## src/rtl/regfile_sb.sv

```systemverilog
// Integer register file with a write-back scoreboard.
// Combinational reads, synchronous writes and busy-bit updates. Busy bits track outstanding
// long-latency (load) writes so decode can stall on RAW/WAW hazards.
// Optional feature macro: REGFILE_WR_BYPASS_EN. When it is defined, a same-cycle write-back
// is forwarded to the read ports and its busy clear ends the stall in that same cycle.
module regfile_sb #(
   parameter int unsigned XLEN          = 32,
   parameter int unsigned REG_NUM       = 32,
   parameter int unsigned REG_IDX_WIDTH = 5
) (
   input  logic                     clk_i,
   input  logic                     rst_n_i,
   input  logic [REG_IDX_WIDTH-1:0] rs1_idx_i,
   input  logic                     rs1_en_i,
   input  logic [REG_IDX_WIDTH-1:0] rs2_idx_i,
   input  logic                     rs2_en_i,
   output logic [XLEN-1:0]          rs1_rdata_o,
   output logic [XLEN-1:0]          rs2_rdata_o,
   input  logic                     iss_valid_i,
   input  logic [REG_IDX_WIDTH-1:0] iss_rd_idx_i,
   input  logic                     iss_rd_en_i,
   input  logic                     iss_long_i,
   input  logic                     wb_we_i,
   input  logic [REG_IDX_WIDTH-1:0] wb_rd_idx_i,
   input  logic [XLEN-1:0]          wb_wdata_i,
   input  logic                     wb_long_i,
   input  logic                     flush_i,
   output logic                     stall_o
);

   logic [XLEN-1:0]    regs_q [REG_NUM];
   logic [XLEN-1:0]    regs_d [REG_NUM];
   logic [REG_NUM-1:0] busy_q, busy_d;

   logic wb_wr_en;
   logic wb_clr;
   logic clr1, clr2, clr_rd;
   logic hz1, hz2, waw;
   logic iss_set;

   assign wb_wr_en = wb_we_i && (wb_rd_idx_i != '0);
   assign wb_clr   = wb_we_i && wb_long_i;

`ifdef REGFILE_WR_BYPASS_EN
   // A retiring load releases its dependants in the write-back cycle itself.
   assign clr1   = wb_clr && (wb_rd_idx_i == rs1_idx_i);
   assign clr2   = wb_clr && (wb_rd_idx_i == rs2_idx_i);
   assign clr_rd = wb_clr && (wb_rd_idx_i == iss_rd_idx_i);
`else
   assign clr1   = 1'b0;
   assign clr2   = 1'b0;
   assign clr_rd = 1'b0;
`endif

   assign hz1 = rs1_en_i && (rs1_idx_i != '0) && busy_q[rs1_idx_i] && !clr1;
   assign hz2 = rs2_en_i && (rs2_idx_i != '0) && busy_q[rs2_idx_i] && !clr2;
   assign waw = iss_valid_i && iss_rd_en_i && (iss_rd_idx_i != '0) && busy_q[iss_rd_idx_i]
                && !clr_rd;

   // Masked by reset and flush so decode never holds while the pipeline is being cleared.
   assign stall_o = (hz1 || hz2 || waw) && rst_n_i && !flush_i;

   assign iss_set = iss_valid_i && !stall_o && iss_rd_en_i && iss_long_i
                    && (iss_rd_idx_i != '0);

   // Read ports: array, optionally overridden by same-cycle write-back, x0 forced to zero.
   always_comb begin
      rs1_rdata_o = regs_q[rs1_idx_i];
      rs2_rdata_o = regs_q[rs2_idx_i];
`ifdef REGFILE_WR_BYPASS_EN
      if (wb_we_i && (wb_rd_idx_i == rs1_idx_i)) rs1_rdata_o = wb_wdata_i;
      if (wb_we_i && (wb_rd_idx_i == rs2_idx_i)) rs2_rdata_o = wb_wdata_i;
`endif
      if (rs1_idx_i == '0) rs1_rdata_o = '0;
      if (rs2_idx_i == '0) rs2_rdata_o = '0;
   end

   // Next register array contents from the write-back port.
   always_comb begin
      regs_d = regs_q;
      if (wb_wr_en) regs_d[wb_rd_idx_i] = wb_wdata_i;
   end

   // Next busy vector: clear first so a same-index set (new producer) wins.
   always_comb begin
      busy_d = busy_q;
      if (flush_i) begin
         busy_d = '0;
      end else begin
         if (wb_clr)  busy_d[wb_rd_idx_i]  = 1'b0;
         if (iss_set) busy_d[iss_rd_idx_i] = 1'b1;
      end
      busy_d[0] = 1'b0;
   end

   // State registers with synchronous active-low reset.
   always_ff @(posedge clk_i) begin
      if (!rst_n_i) begin
         busy_q <= '0;
         for (int unsigned i = 0; i < REG_NUM; i++) regs_q[i] <= '0;
      end else begin
         busy_q <= busy_d;
         regs_q <= regs_d;
      end
   end

endmodule

```

## config.mk

```make
export PLATFORM = ihp-sg13g2
export DESIGN_NAME = regfile_sb
export DESIGN_NICKNAME = d
export VERILOG_FILES = /design/src/rtl/regfile_sb.sv
export SDC_FILE = /design/constraint.sdc
export NUM_CORES = 2
export LEC_CHECK = 0
export BUFFER_PORTS_ARGS = -buffer_cell sg13g2_buf_4
export CORE_ASPECT_RATIO = 1.4
export CORE_MARGIN = 20
export CORE_UTILIZATION = 56
export CTS_BUF_LIST = sg13g2_buf_16
export CTS_CLUSTER_SIZE = 4
export DETAILED_ROUTE_END_ITERATION = 16
export PLACE_DENSITY = 0.71
export SLEW_MARGIN = 20
export SYNTH_ARGS = -nofsm -noshare
export SYNTH_HDL_FRONTEND = slang
export SYNTH_SLANG_ARGS = --single-unit
```

## constraint.sdc

```tcl
create_clock -name clk_i -period 3.7 [get_ports clk_i]
set_input_delay 0.555 -clock clk_i [delete_from_list [all_inputs] [get_ports clk_i]]
set_output_delay 0.555 -clock clk_i [all_outputs]
set_load 0.02 [all_outputs]
```

==> results.json <==
{
  "critPathArrivalTime_ns": 2.51,
  "hold_viol": 0,
  "peakVddDrop_v": 0.0133,
  "holdPathEnd": "regs_q[2]$_SDFFE_PN0P_",
  "synth_xor_xnor_area_share_pct": 0,
  "fmax_mhz": 327,
  "nets": 6581,
  "min_path_type": "primary input to flip-flop",
  "drt_iter0_drc": 2665,
  "min_period_ns": 3.06,
  "drc": 0,
  "root_buffer": "buf_16",
  "antenna_found_initial": 2,
  "numCtsBuffers": 337,
  "drt_wl_total_um": 262000,
  "final_cells": 6518,
  "ant_nets": 0,
  "synth_top_cell_by_area": "dfrbpq_1",
  "reg2reg_depth": 9,
  "fin_ws_ns": 0.638,
  "synth_ff_type": "dfrbpq_1",
  "syn_area_per_cell_sq_um": 23.0,
  "cts_htree_levels": 6,
  "critPathLaunchType": "primary input",
  "die_y_um": 569,
  "synthCells": 4863,
  "drt-pass1-iter-count": 5,
  "num_vias": 43200,
  "num_tap_cells": 0,
  "synthMuxAreaShare_pct": 37.4,
  "cp_max_fo": 8,
  "initial_core_util_pct": 56.4,
  "hold_buffers": 0,
  "dp.cells": 6180,
  "violations": "fanout limit",
  "fin_util_pct": 68.8,
  "ys_seq_elements": 1023,
  "fin_setup_tns_ns": 0,
  "dp_hpwl_um": 195000,
  "fp.coreArea_sq_mm": 0.198,
  "cts_tree": "built",
  "viasPerCell": 6.62,
  "wl_per_cell_um": 40.2,
  "ys_top_cells_by_count": "mux2_1 (1128), dfrbpq_1 (1023), and2_1 (1022), mux4_1 (563), buf_1 (301)",
  "die_x_um": 418,
  "tightest_slew_ns": 1.20,
  "cts.path.max_buffers": 4,
  "p_leak_nw": 4960,
  "place_congestion": 0.503,
  "r2r-end": "busy_q[31]$_SDFF_PP0_",
  "relSlewSlack_pct": 52.1,
  "port_buffers": 126,
  "fin_area_sq_mm": 0.137,
  "synth_most_common_cell": "mux2_1",
  "synth_compound_area_share_pct": 2.00,
  "clkSlewWorstSetupHoldPaths_ns": 0.02,
  "min_path_cells": 2,
  "fillers": 8375,
  "pin_count": 127,
  "metal2_length_um": 133000,
  "outcome": "complete, but fails checks",
  "finalClockSkew_ns": 0.00326,
  "area_growth_pct": 21.9,
  "synth.yosys.warnings": 1,
  "min_period_over_period_pct": 82.8,
  "synth_area_sq_mm": 0.112,
  "drv_fanout": 1,
  "antennaDiodeCount": 0,
  "synth_comb_area_leader": "multiplexers",
  "drive_gt1_share_pct": 9.02,
  "place_ws_ns": 0.596,
  "cap_violations": 0,
  "cts.repair.resized": 0,
  "grt_max_degree": 17,
  "required_ns": 3.14,
  "r2r_slack_ns": 1.73,
  "holdWs_ns": 0.327,
  "row_count": 139,
  "setup_viol": 0,
  "insertion_delay_ns": 0.43,
  "wl_metal3_um": 116000,
  "cp-end-kind": "primary output",
  "grt.overflow.total": 0,
  "clkSinkCount": 1023,
  "min_from": "rst_n_i",
  "grt_pass1_wl_um": 380000,
  "slew_violations": 0,
  "synthTopCellsByArea": "dfrbpq_1 (45%), mux4_1 (19%), mux2_1 (18%)",
  "postPlaceCellArea_sq_mm": 0.121,
  "yosysUniqueCellTypes": 32,
  "wl_metal4_um": 12200,
  "synth_simple_gate_area_share_pct": 10.0,
  "die-area_sq_mm": 0.238,
  "ys_seq_area_share_pct": 44.7,
  "r2r_start": "busy_q[27]$_SDFF_PP0_",
  "fin_total_pwr_mw": 35.0,
  "yosys.area.top_type_share_pct": 44.7,
  "power.density_mw_per_mm2": 256,
  "postCtsSetupBuffers": 0,
  "grt_use_total_pct": 14.0,
  "path_class": "primary input to primary output",
  "rsz0062_at_grt": "no",
  "grt_pass1_vias": 44500
}
flip-flops by register name (all words and copies together), names as in the netlist:
| name | count |
|---|---|
| busy_q | 31 |
| regs_q | 992 |
worst max-delay path, stage by stage:
cell	delay [ns]
buf_4	0.10
buf_1	0.11
buf_1	0.24
nor3_2	0.10
nor2_1	0.49
buf_2	0.36
a22oi_1	0.19
inv_1	0.19
buf_4	0.16
report_power, final:
group | internal [mW] | switching [mW] | total, mW
combinational | 0.966 | 0.898 | 1.86
clock | 13.2 | 4.80 | 18.0
sequential | 15.1 | 0.0403 | 15.1
total | 29.3 | 5.74 | 35.0
per-layer routing:
metal | vias to the layer above | part of all wire (%) | GRT usage, %
Metal3 | 1344 | 44 | 22.4
Metal1 | 21300 | - | -
Metal5 | - | 0.14 | 0.0396
Metal4 | 24 | 4.7 | 0.964
Metal2 | 20500 | 51 | 33.6
cell usage in the layout (no fill, tap or decap), types with 4 or more instances in the layout:
cell type,netlist,routed
mux2_1,1128,1128
dfrbpq_1,1023,1023
tiehi,1,1023
and2_1,1022,1022
buf_1,301,650
mux4_1,563,563
buf_16,4,337
buf_4,119,152
inv_1,90,91
buf_2,155,88
a22oi_1,80,80
o21ai_1,73,73
nand3_1,47,47
nor2_1,42,42
nor2b_1,31,31
a21oi_1,31,31
nand2_1,24,24
a221oi_1,21,21
nand2b_1,21,21
nor3_1,18,18
nand4_1,12,12
a21o_1,10,10
or2_1,8,8
buf_8,21,5
nand3b_1,4,4
cell type report:
| type | count | area (sq um) | share of cell area [%] |
|---|---|---|---|
| Multi-Input combinational cell | 3149 | 55400 | 40.6 |
| Sequential cell | 1023 | 50100 | 36.7 |
| Clock buffer | 337 | 15300 | 11.2 |
| Timing Repair Buffer | 895 | 7840 | 5.74 |
| Tie cell | 1023 | 7420 | 5.44 |
| Inverter | 90 | 490 | 0.359 |
| Clock inverter | 1 | 5.44 | 0.00399 |
logic make-up after synthesis:
| kind of cell | after synthesis |
|---|---|
| other | 1 |
| AOI/OAI and AO/OA | 215 |
| buffers and inverters | 690 |
| and+or+nand+nor | 1243 |
| muxes | 1691 |
| DFF | 1023 |
worst max path at each step:
stage / startpoint / end
finish: rs1_idx_i[0] / rs1_rdata_o[21]
floorplan: rs1_idx_i[0] / rs1_rdata_o[22]
global route: rs1_idx_i[0] / rs1_rdata_o[21]
CTS: rs1_idx_i[0] / rs1_rdata_o[21]
detailed placement: wb_rd_idx_i[3] / regs_q[241]$_SDFFE_PN0P_
global placement: wb_rd_idx_i[3] / regs_q[240]$_SDFFE_PN0P_
(Power assumes the default switching activity.)
